## config.mk

```make
export PLATFORM = ihp-sg13g2
export DESIGN_NAME = wb_rr_arbiter_flat
export DESIGN_NICKNAME = d
export VERILOG_FILES = /design/src/rtl/wb_rr_arbiter_if.sv /design/src/rtl/wb_rr_arbiter.sv /design/src/flat_wrapper.sv
export SDC_FILE = /design/constraint.sdc
export NUM_CORES = 1
export LEC_CHECK = 0
export BUFFER_PORTS_ARGS = -buffer_cell sg13g2_buf_2
export CELL_PAD_IN_SITES_DETAIL_PLACEMENT = 0
export CELL_PAD_IN_SITES_GLOBAL_PLACEMENT = 2
export CORE_ASPECT_RATIO = 1.2
export CORE_MARGIN = 22
export CORE_UTILIZATION = 19
export CTS_CLUSTER_DIAMETER = 120
export CTS_CLUSTER_SIZE = 6
export DETAILED_ROUTE_END_ITERATION = 8
export PLACE_DENSITY = 0.92
export SLEW_MARGIN = 20
export SYNTH_ARGS = -nofsm -noshare
export SYNTH_HDL_FRONTEND = slang
export SYNTH_SLANG_ARGS = --single-unit
```

## constraint.sdc

```tcl
create_clock -name clk_i -period 2.8 [get_ports clk_i]
set_clock_uncertainty 0.1 [all_clocks]
set_input_delay 0.14 -clock clk_i [delete_from_list [all_inputs] [get_ports clk_i]]
set_output_delay 0.14 -clock clk_i [all_outputs]
set_load 0.03 [all_outputs]
```

## src/rtl/wb_rr_arbiter_if.sv

```systemverilog
// Bus bundle between two Wishbone masters, the arbiter and one slave.
// Master-side signals are indexed by master number.
interface wb_rr_arbiter_if #(
  parameter int AW = 23,
  parameter int DW = 8
);
  logic [1:0]    m_cyc;
  logic [1:0]    m_stb;
  logic [1:0]    m_we;
  logic [AW-1:0] m_adr  [2];
  logic [DW-1:0] m_wdat [2];
  logic [2:0]    m_cti  [2];
  logic [1:0]    m_bte  [2];
  logic [1:0]    m_ack;
  logic [1:0]    m_err;
  logic [1:0]    m_rty;
  logic [DW-1:0] m_rdat [2];

  logic          s_cyc;
  logic          s_stb;
  logic          s_we;
  logic [AW-1:0] s_adr;
  logic [DW-1:0] s_wdat;
  logic [2:0]    s_cti;
  logic [1:0]    s_bte;
  logic          s_ack;
  logic          s_err;
  logic          s_rty;
  logic [DW-1:0] s_rdat;

  modport arb (
    input  m_cyc, m_stb, m_we, m_adr,
    input  m_wdat, m_cti, m_bte,
    output m_ack, m_err, m_rty, m_rdat,
    output s_cyc, s_stb, s_we, s_adr,
    output s_wdat, s_cti, s_bte,
    input  s_ack, s_err, s_rty, s_rdat
  );

  modport master (
    output m_cyc, m_stb, m_we, m_adr,
    output m_wdat, m_cti, m_bte,
    input  m_ack, m_err, m_rty, m_rdat
  );

  modport slave (
    input  s_cyc, s_stb, s_we, s_adr,
    input  s_wdat, s_cti, s_bte,
    output s_ack, s_err, s_rty, s_rdat
  );
endinterface

```

## src/rtl/wb_rr_arbiter.sv

```systemverilog
// Two-master round-robin Wishbone arbiter, grant held for the whole
// CYC cycle, with a watchdog that aborts stalled slave strobes via ERR.
module wb_rr_arbiter #(
  parameter int ADDR_WIDTH     = 23,
  parameter int DATA_WIDTH     = 8,
  parameter int TIMEOUT_CYCLES = 255
) (
  input  logic            clk_i,
  input  logic            rst_ni,
  wb_rr_arbiter_if.arb    bus,
  output logic            owner_o
);

  typedef enum logic [1:0] {
    IDLE,
    BUSY,
    ABORT
  } state_t;

  localparam logic [7:0] WD_LAST =
    8'(TIMEOUT_CYCLES - 1);

  state_t state, state_nx;
  logic   owner, owner_nx;
  logic   last, last_nx;
  logic   err_pend, err_pend_nx;
  logic   [7:0] wd_cnt, wd_nx;
  logic   winner;

  logic   own_cyc, own_stb, stb_on;
  logic   term, expire;

  logic [ADDR_WIDTH-1:0] adr_mux;
  logic [DATA_WIDTH-1:0] wdat_mux;

  assign own_cyc  = bus.m_cyc[owner];
  assign own_stb  = bus.m_stb[owner];
  assign stb_on   = own_cyc & own_stb;
  assign adr_mux  = bus.m_adr[owner];
  assign wdat_mux = bus.m_wdat[owner];
  assign term     = bus.s_ack | bus.s_err
                  | bus.s_rty;

  // A termination in the expiry cycle wins.
  assign expire = (TIMEOUT_CYCLES != 0)
                && (wd_cnt == WD_LAST)
                && stb_on && !term;

  assign bus.m_rdat[0] = bus.s_rdat;
  assign bus.m_rdat[1] = bus.s_rdat;
  assign owner_o       = owner;

  always_ff @(posedge clk_i or negedge rst_ni) begin
    if (!rst_ni) begin
      state    <= IDLE;
      owner    <= 1'b0;
      last     <= 1'b1;
      wd_cnt   <= '0;
      err_pend <= 1'b0;
    end else begin
      state    <= state_nx;
      owner    <= owner_nx;
      last     <= last_nx;
      wd_cnt   <= wd_nx;
      err_pend <= err_pend_nx;
    end
  end

  always_comb begin
    state_nx    = state;
    owner_nx    = owner;
    last_nx     = last;
    wd_nx       = '0;
    err_pend_nx = 1'b0;
    winner      = 1'b0;
    bus.s_cyc   = 1'b0;
    bus.s_stb   = 1'b0;
    bus.s_we    = 1'b0;
    bus.s_adr   = '0;
    bus.s_wdat  = '0;
    bus.s_cti   = '0;
    bus.s_bte   = '0;
    bus.m_ack   = '0;
    bus.m_err   = '0;
    bus.m_rty   = '0;
    unique case (state)
      IDLE: begin
        if (|bus.m_cyc) begin
          winner   = (&bus.m_cyc) ? ~last
                                  : bus.m_cyc[1];
          owner_nx = winner;
          last_nx  = winner;
          state_nx = BUSY;
        end
      end
      BUSY: begin
        bus.s_cyc  = own_cyc;
        bus.s_stb  = stb_on;
        bus.s_we   = bus.m_we[owner];
        bus.s_adr  = adr_mux;
        bus.s_wdat = wdat_mux;
        bus.s_cti  = bus.m_cti[owner];
        bus.s_bte  = bus.m_bte[owner];
        bus.m_ack[owner] = bus.s_ack & own_cyc;
        bus.m_err[owner] = bus.s_err & own_cyc;
        bus.m_rty[owner] = bus.s_rty & own_cyc;
        if (!own_cyc) begin
          state_nx = IDLE;
        end else if (expire) begin
          state_nx    = ABORT;
          err_pend_nx = 1'b1;
        end else if (stb_on && !term) begin
          wd_nx = wd_cnt + 8'd1;
        end
      end
      ABORT: begin
        bus.m_err[owner] = err_pend;
        if (!own_cyc) state_nx = IDLE;
      end
      default: state_nx = IDLE;
    endcase
  end

endmodule

```

## src/flat_wrapper.sv

```systemverilog
// flat-port wrapper written by rule: the top's interface ports become plain ports
module wb_rr_arbiter_flat 
#(
  parameter int ADDR_WIDTH     = 23,
  parameter int DATA_WIDTH     = 8,
  parameter int TIMEOUT_CYCLES = 255
)
  (clk_i, rst_ni, owner_o, bus_m_cyc, bus_m_stb, bus_m_we, bus_m_adr, bus_m_wdat, bus_m_cti, bus_m_bte, bus_m_ack, bus_m_err, bus_m_rty, bus_m_rdat, bus_s_cyc, bus_s_stb, bus_s_we, bus_s_adr, bus_s_wdat, bus_s_cti, bus_s_bte, bus_s_ack, bus_s_err, bus_s_rty, bus_s_rdat);
  wb_rr_arbiter_if #(.AW((23)), .DW((8))) bus_i ();
  input  logic clk_i;
  input  logic rst_ni;
  output logic owner_o;
  input wire logic [$bits(bus_i.m_cyc)-1:0] bus_m_cyc;
  input wire logic [$bits(bus_i.m_stb)-1:0] bus_m_stb;
  input wire logic [$bits(bus_i.m_we)-1:0] bus_m_we;
  input wire logic [$bits(bus_i.m_adr)-1:0] bus_m_adr;
  input wire logic [$bits(bus_i.m_wdat)-1:0] bus_m_wdat;
  input wire logic [$bits(bus_i.m_cti)-1:0] bus_m_cti;
  input wire logic [$bits(bus_i.m_bte)-1:0] bus_m_bte;
  output wire logic [$bits(bus_i.m_ack)-1:0] bus_m_ack;
  output wire logic [$bits(bus_i.m_err)-1:0] bus_m_err;
  output wire logic [$bits(bus_i.m_rty)-1:0] bus_m_rty;
  output wire logic [$bits(bus_i.m_rdat)-1:0] bus_m_rdat;
  output wire logic [$bits(bus_i.s_cyc)-1:0] bus_s_cyc;
  output wire logic [$bits(bus_i.s_stb)-1:0] bus_s_stb;
  output wire logic [$bits(bus_i.s_we)-1:0] bus_s_we;
  output wire logic [$bits(bus_i.s_adr)-1:0] bus_s_adr;
  output wire logic [$bits(bus_i.s_wdat)-1:0] bus_s_wdat;
  output wire logic [$bits(bus_i.s_cti)-1:0] bus_s_cti;
  output wire logic [$bits(bus_i.s_bte)-1:0] bus_s_bte;
  input wire logic [$bits(bus_i.s_ack)-1:0] bus_s_ack;
  input wire logic [$bits(bus_i.s_err)-1:0] bus_s_err;
  input wire logic [$bits(bus_i.s_rty)-1:0] bus_s_rty;
  input wire logic [$bits(bus_i.s_rdat)-1:0] bus_s_rdat;
  assign bus_i.m_cyc = bus_m_cyc;
  assign bus_i.m_stb = bus_m_stb;
  assign bus_i.m_we = bus_m_we;
  assign bus_i.m_adr = {>>{bus_m_adr}};
  assign bus_i.m_wdat = {>>{bus_m_wdat}};
  assign bus_i.m_cti = {>>{bus_m_cti}};
  assign bus_i.m_bte = {>>{bus_m_bte}};
  assign bus_m_ack = bus_i.m_ack;
  assign bus_m_err = bus_i.m_err;
  assign bus_m_rty = bus_i.m_rty;
  assign bus_m_rdat = {>>{bus_i.m_rdat}};
  assign bus_s_cyc = bus_i.s_cyc;
  assign bus_s_stb = bus_i.s_stb;
  assign bus_s_we = bus_i.s_we;
  assign bus_s_adr = bus_i.s_adr;
  assign bus_s_wdat = bus_i.s_wdat;
  assign bus_s_cti = bus_i.s_cti;
  assign bus_s_bte = bus_i.s_bte;
  assign bus_i.s_ack = bus_s_ack;
  assign bus_i.s_err = bus_s_err;
  assign bus_i.s_rty = bus_s_rty;
  assign bus_i.s_rdat = bus_s_rdat;
  wb_rr_arbiter #(.ADDR_WIDTH(ADDR_WIDTH), .DATA_WIDTH(DATA_WIDTH), .TIMEOUT_CYCLES(TIMEOUT_CYCLES)) u_core (.clk_i(clk_i), .rst_ni(rst_ni), .bus(bus_i), .owner_o(owner_o));
endmodule
```

==> results by group, run 1 <==
Status
  – Status: completed

CTS
  – CTS Buffer Depth: 2
  – Worst-Skew Late Latency: about 170 ps
  – Clock root buffer: buf_4
  – H-tree depth: 1
  – Total CTS buffers: 3
  – Clock transition at path regs: approximately 50 ps
  – Postcts setup bufs: 0
  – CTS resizes: 0
  – Hold-fix buffer count after cts: 0
  – CTS tree: done
  – Clk sinks: 13

Drt
  – Drt pass-1 iters: 4
  – DR DRC count: 0
  – Mean routed wirelength per cell: around 26 um
  – Final wirelength: about 9 mm
  – Post-DR vias/cell: a little over 5
  – Vias: about 1700
  – DRT iter0 DRCs: 47
  – Post-route antenna net violation count: 0

Pwr
  – Leak pwr: ~530 nW
  – Int Pwr: 603.8 uW
  – Max IR drop VDD: between 3000 and 4000 uV
  – Comb power frac: between 70% and 80%
  – Sw power: 652.1 uW
  – Power per Cell Area: ~360 nW/um^2
  – Clock share of power: about 6.4%
  – Sw Share: 51.90%
  – Seq pwr share: 23.4%

Timing
  – Clock period minus worst slack: ~1600 ps
  – Hold Vio Cnt, Final: 0
  – Final Cycle Share: approximately three fifths
  – Max-slew violations: 0
  – Unrepaired setup endpoints after global routing: no
  – Setup Viol. Count Final: 0
  – Slew HR: 90.12%
  – Max Freq: about 610 MHz
  – Max-fanout violation count: 0
  – Hold WS: between 70 and 80 ps
  – Setup TNS Final: 0 ps
  – Worst-Margin Slew: roughly 250 ps

Worst setup path
  – Crit path kind: reg -> out
  – Crit start category: flop
  – CP Data Required Time: between 2000 and 3000 ps
  – Reg2reg setup slack: about 1700 ps
  – Worst setup EP type: output pin
  – CP max FO: 8
  – Crit path DAT: between 1000 and 1500 ps

Floorplanning
  – Well Taps: 0
  – Die H: about 170 um
  – Core Box Area: around 12000 um^2
  – Starting density of the core: about a fifth
  – Die area: between 20000 and 25000 um^2
  – Row count: 31
  – Die W: roughly 150 um
  – # IOs: 153

Placed design
  – HPWL Detailed: around 7.9 mm
  – IO buf count: about 130
  – Placed insts: between 300 and 400
  – Area after DPL: 3402 um^2
  – Final GP Congestion: 0.6111

Synth
  – Avg Cell Area, Syn: 10.82 um^2
  – Yosys top cell by area: dfrbpq_1
  – Synth area leaders: dfrbpq_1 27%, nand2_1 26%, a21oi_1 16%
  – Count of different cell masters after synthesis: 25
  – Syn nets: roughly 300
  – Sequential-to-total area share from yosys stat: a little over a quarter
  – Yosys top cell area share: between 20% and 30%
  – Number of synthesized register bits: 13
  – Yosys warns: 1
  – Syn Std Cell Area: between 2000 and 2500 um^2
  – Mapped Cells: 216

Final layout
  – Synth-to-Final Area Change: 47.67%
  – Most frequent cells in the layout: 128 x buf_2, 83 x nand2_1, 41 x a21oi_1
  – Post-route cell area: roughly 3500 um^2
  – Commonest non-fill, non-tap cell in the layout: buf_2
  – Share of post-route cells with drive strength above 1: roughly two fifths
  – # nets final: 429
  – FF/Latch Area: ~640 um^2
  – Post-route insts no fill: about 340
  – Fillers: 862
  – Final core utilization: slightly below 30%
  – Diodes inserted: 0
  – Footprint of the multi-input gates: between 1000 and 1500 um^2

Global route
  – Global-route wire length before repair: around 12 mm
  – Gr ovfl total: 0
  – Global Route Usage Sum: 4.718%
  – Initial antenna violation count: 0
  – Largest net degree at the start of global routing: 9
  – Vias in the first global route: between 1500 and 2000

Hold path
  – Min-Delay Path Class: in -> reg

Job
  – Max-Cap Viols: 0
registers in the layout, summed over array words and instances, names as in the netlist:
register,flops
u_core.state,2
u_core.last,1
u_core.owner_o,1
u_core.wd_cnt,8
u_core.err_pend,1
power groups by stage:
stage / clock network, mW / registers, mW / logic (mW)
2_1_floorplan: 0 / 0.299 / 0.570
3_3_place_gp: 0 / 0.296 / 0.893
3_5_place_dp: 0 / 0.298 / 0.889
4_1_cts: 0.0816 / 0.294 / 0.893
5_1_grt: 0.0882 / 0.295 / 0.968
6_report: 0.0810 / 0.294 / 0.882
layout make-up:
type | instances | area share, %
Timing Repair Buffer | 147 | 37.64
Clock inverter | 1 | 0.1577
Clock buffer | 3 | 1.262
Sequential cell | 13 | 18.45
Inverter | 3 | 0.4732
Multi-Input combinational cell | 170 | 42.01
critical path, cell delays in order (launching register included):
cell and delay, ps:
dfrbpq_1 220, inv_1 90, buf_1 130, buf_1 130
buf_1 170, buf_1 190, nand2_1 80, a21oi_1 80
buf_2 140
cell families after synthesis:
kind of cell	share of synthesized area, %
simple gates	38.59
mux	1.630
flops	27.25
compound gates	18.71
xor+xnor	3.106
buf+inv	10.71
per-stage QoR:
stage / power (mW) / setup slack [ps]
after detailed placement: 1.188 / 1339
after global routing: 1.351 / 980.6
after global placement: 1.189 / 1376
after CTS: 1.269 / 1134
final: 1.257 / 1151
after floorplan: 0.8689 / 1485
final timing paths:
check	cells past startpoint	from	to
min in group asynchronous	1	rst_ni	u_core.wd_cnt[6]$_DFF_PN0_
hold reg to reg	1	u_core.last$_DFFE_PN1P_	u_core.last$_DFFE_PN1P_
max in group asynchronous	2	rst_ni	u_core.state[0]$_DFFE_PN0P_
setup reg to reg	4	u_core.owner_o$_DFFE_PN0P_	u_core.wd_cnt[3]$_DFF_PN0_
hold / removal	3	bus_m_cyc[0]	u_core.last$_DFFE_PN1P_
setup / recovery	8	u_core.owner_o$_DFFE_PN0P_	bus_s_wdat[0]
cells in the mapped netlist:
library cell,count
a21o_1,1
a21oi_1,41
nor2_1,11
and4_1,1
buf_1,29
nand4_1,3
buf_8,1
nand3_1,2
nand2_1,83
mux2_1,1
mux2_2,1
and3_1,1
a221oi_1,1
nor3_1,1
xor2_1,5
o21ai_1,3
nand2b_1,2
nor4_1,1
nor2b_1,4
and2_1,4
or2_1,2
nand3b_1,1
dfrbpq_1,13
inv_1,3
a22oi_1,1
per-layer routing:
metal	track usage, %	vias up	wire length, um
Metal4	0.01996	0	93
Metal5	0	-	0
Metal1	-	943	-
Metal3	6.881	17	3607
Metal2	12.83	735	5181
No activity file was read; power rests on OpenSTA's default activity.
==> inputs of run 2 (changes only) <==
--- a/config.mk
+++ b/config.mk
@@ -10,11 +10,11 @@
 export CELL_PAD_IN_SITES_GLOBAL_PLACEMENT = 2
 export CORE_ASPECT_RATIO = 1.2
 export CORE_MARGIN = 22
-export CORE_UTILIZATION = 19
+export CORE_UTILIZATION = 16
 export CTS_CLUSTER_DIAMETER = 120
 export CTS_CLUSTER_SIZE = 6
 export DETAILED_ROUTE_END_ITERATION = 8
-export PLACE_DENSITY = 0.92
+export PLACE_DENSITY = 0.83
 export SLEW_MARGIN = 20
 export SYNTH_ARGS = -nofsm -noshare
 export SYNTH_HDL_FRONTEND = slang
==> constraint.sdc (replaced) <==
create_clock -name clk_i -period 1.4 [get_ports clk_i]
set_clock_uncertainty 0.1 [all_clocks]
set_input_delay 0.07 -clock clk_i [delete_from_list [all_inputs] [get_ports clk_i]]
set_output_delay 0.07 -clock clk_i [all_outputs]
set_load 0.03 [all_outputs]
==> run 2 against run 1 <==
Compared with the run above:
- first-iteration DRC count decreased by 21%
- sequential share of layout area decreased by 0.29 points
- non-clock buffer count increased by 4
- register-to-register slack got worse by 1400 ps
- utilization decreased by 4.3 points
- combinational power increased by 110%
- design area increased by 1.9%
- critical endpoint is now bus_m_err[1]
==> results by group, run 2 (synthesis results as in run 1) <==
Floorplanning
  – Well Taps: 0 (unchanged)
  – Starting density of the core: 16.54% (-3.2 points)
  – Row count: 34 (+9.7%)
  – Die area: 27220 um^2 (+13%)
  – # IOs: 153 (unchanged)
  – Core Box Area: 14130 um^2 (+20%)
  – Die H: 176.4 um (+6.6%)
  – Die W: 154.3 um (+6.3%)

Pwr
  – Clock share of power: 6.5% (about the same)
  – Comb power frac: 70.3% (about the same)
  – Sw Share: 51.58% (-0.32 points)
  – Power per Cell Area: 737.1 nW/um^2 (+100%)
  – Sw power: 1.337 mW (+110%)
  – Int Pwr: 1.254 mW (+110%)
  – Seq pwr share: 23.2% (-0.2 points)
  – Leak pwr: 670.2 nW (+26%)
  – Max IR drop VDD: 8450 uV (+180%)
  – Post-layout power: 2.592 mW (+110%)

CTS
  – CTS tree: done
  – Clock transition at path regs: 50 ps (about the same)
  – Worst-Skew Late Latency: 180 ps (about the same)
  – H-tree depth: 1 (unchanged)
  – CTS Buffer Depth: 2 (unchanged)
  – Postcts setup bufs: 0 (unchanged)
  – Clk sinks: 13 (unchanged)
  – Total CTS buffers: 3 (unchanged)
  – Clock root buffer: buf_4

Global route
  – Gr ovfl total: 0 (unchanged)
  – Global-route wire length before repair: 12.79 mm (+4.0%)
  – Largest net degree at the start of global routing: 9 (unchanged)
  – Initial antenna violation count: 0 (unchanged)
  – Global Route Usage Sum: 4.320% (-0.40 points)
  – Vias in the first global route: 1750 (+3.7%)

Drt
  – Mean routed wirelength per cell: 26.96 um (+2.3%)
  – DR DRC count: 0 (unchanged)
  – Metal4 wire length: 44 um (-53%)
  – Vias: 1701 (+0.35%)
  – Post-DR vias/cell: 4.988 (-0.82%)
  – Drt pass-1 iters: 4 (unchanged)
  – Routed wl Metal3: 3.892 mm (+7.9%)
  – Post-route antenna net violation count: 0 (unchanged)
  – Final wirelength: 9.193 mm (+3.5%)
  – Metal2 wire length: 5.255 mm (+1.4%)
  – DRT iter0 DRCs: 37 (-21%)

Final layout
  – Most frequent cells in the layout: 134 x buf_2, 83 x nand2_1, 41 x a21oi_1
  – Diodes inserted: 0 (unchanged)
  – # nets final: 433 (+0.93%)
  – Share of post-route cells with drive strength above 1: 41.64% (+2.5 points)
  – Number of flip-flops in the largest register: 8 (unchanged)
  – Biggest regs: u_core.wd_cnt: 8 flops, u_core.state: 2 flops
  – Reg with most FFs: u_core.wd_cnt
  – Synth-to-Final Area Change: 50.47%
  – Commonest non-fill, non-tap cell in the layout: buf_2

Job
  – Max-Cap Viols: 0 (unchanged)

Timing
  – Final Cycle Share: a little over 90%
  – Hold Vio Cnt, Final: 0 (unchanged)
  – Max-fanout violation count: 0 (unchanged)
  – Setup Viol. Count Final: 0 (unchanged)
  – Unrepaired setup endpoints after global routing: no
  – Clock period minus worst slack: 1300 ps
  – Slew HR: 89.58% (-0.54 points)
  – Setup TNS Final: 0 ps (unchanged)
  – Worst-Margin Slew: 261.4 ps (+13.55 ps)
  – Hold WS: 13.96 ps (-59.90 ps)
  – Max-slew violations: 0 (unchanged)
  – Max Freq: between 700 and 800 MHz

Worst setup path
  – CP Cell Sequence: dlygate4sd3_1, buf_2, mux2_1, nand2_1, inv_1, a22oi_1, nor2_1, buf_2
  – Crit path kind: in -> out
  – CP max stage cell: dlygate4sd3_1
  – Crit path DAT: 1130 ps (-280 ps)
  – WP buf/inv: 4 (-2)
  – Worst setup EP type: output pin
  – CP peak stage delay: 350 ps (+130 ps)
  – CP Data Required Time: 1230 ps (-1330 ps)
  – Top delay family on crit path: buffers and inverters
  – Cell mode on critical path: buf_2
  – CP max FO: 5 (-3)
  – Crit start category: input pin

Status
  – Status: completed

Placed design
  – Final GP Congestion: 0.6096 (-0.25%)
  – HPWL Detailed: 8.069 mm (+2.7%)
  – IO buf count: 128 (unchanged)

Hold path
  – Min-Delay Path Class: in -> reg
[run 2: changes by cell type in the layout (fill, tap and decap cells not counted), sizes merged]
cell	delta
dlygate4sd3	+1
buf	+3
[run 2: worst register-to-register path: cells and delay by family (launching register included)]
kind	cells	stage delay (ps)
multiplexers	1	170
AND/OR/NAND/NOR	3	530
flip-flops	1	230
[run 2: final cells by class]
class	count	area [um^2]
fillers	1055	10610
multi-input cells	170	1455
repair buffers	151	1355
flip-flops and latches	13	638.7
clock buffers	3	43.55
inverters	3	18.14
clock inverters	1	5.443
[run 2: per-stage QoR]
| step | util, % | cells | setup WS [ps] | cell area, um^2 |
|---|---|---|---|---|
| floorplan | - | 216 | 155.1 | 2337 |
| CTS | 24.78 | 341 | 28.57 | 3500 |
| detailed placement | 24.30 | 336 | 201.5 | 3433 |
| global placement | 24.30 | 336 | 236.9 | 3433 |
| global route | 24.89 | 341 | 34.20 | 3516 |
| finish | 24.89 | 341 | 99.75 | 3516 |
[run 2: what timing repair did]
| action | CTS | global route |
|---|---|---|
| hold buffers | 1 | 0 |
| endpoints found under the hold margin | 1 | 0 |
| endpoints found under the setup margin | 4 | 28 |
| gates resized for setup | 1 | 7 |
[run 2: per-layer routing]
metal	track usage [%]	vias to the layer above	share of wire [%]
Metal4	0	0	0.48
Metal1	-	945	-
Metal5	0	-	0
Metal3	6.501	16	42
Metal2	11.35	740	57
[run 2: path summary, 6_finish.rpt]
| check | end | cells past startpoint | slack [ps] | start |
|---|---|---|---|---|
| worst max-delay path | bus_m_err[1] | 8 | 100 | bus_m_cyc[0] |
| worst min-delay path | u_core.owner_o$_DFFE_PN0P_ | 3 | 10 | bus_m_cyc[1] |
| worst max register to register | u_core.wd_cnt[4]$_DFF_PN0_ | 4 | 240 | u_core.owner_o$_DFFE_PN0P_ |
| worst min register to register | u_core.last$_DFFE_PN1P_ | 1 | 200 | u_core.last$_DFFE_PN1P_ |
| max in group asynchronous | u_core.wd_cnt[6]$_DFF_PN0_ | 2 | 880 | rst_ni |
| min in group asynchronous | u_core.wd_cnt[2]$_DFF_PN0_ | 1 | 20 | rst_ni |
[run 2: power by group through the flow]
stage	Clock (mW)	Sequential (mW)	Combinational, mW
6_report	0.168	0.602	1.82
5_1_grt	0.184	0.608	1.98
4_1_cts	0.172	0.596	1.84
3_5_place_dp	0	0.604	1.82
3_3_place_gp	0	0.601	1.83
2_1_floorplan	0	0.599	1.14
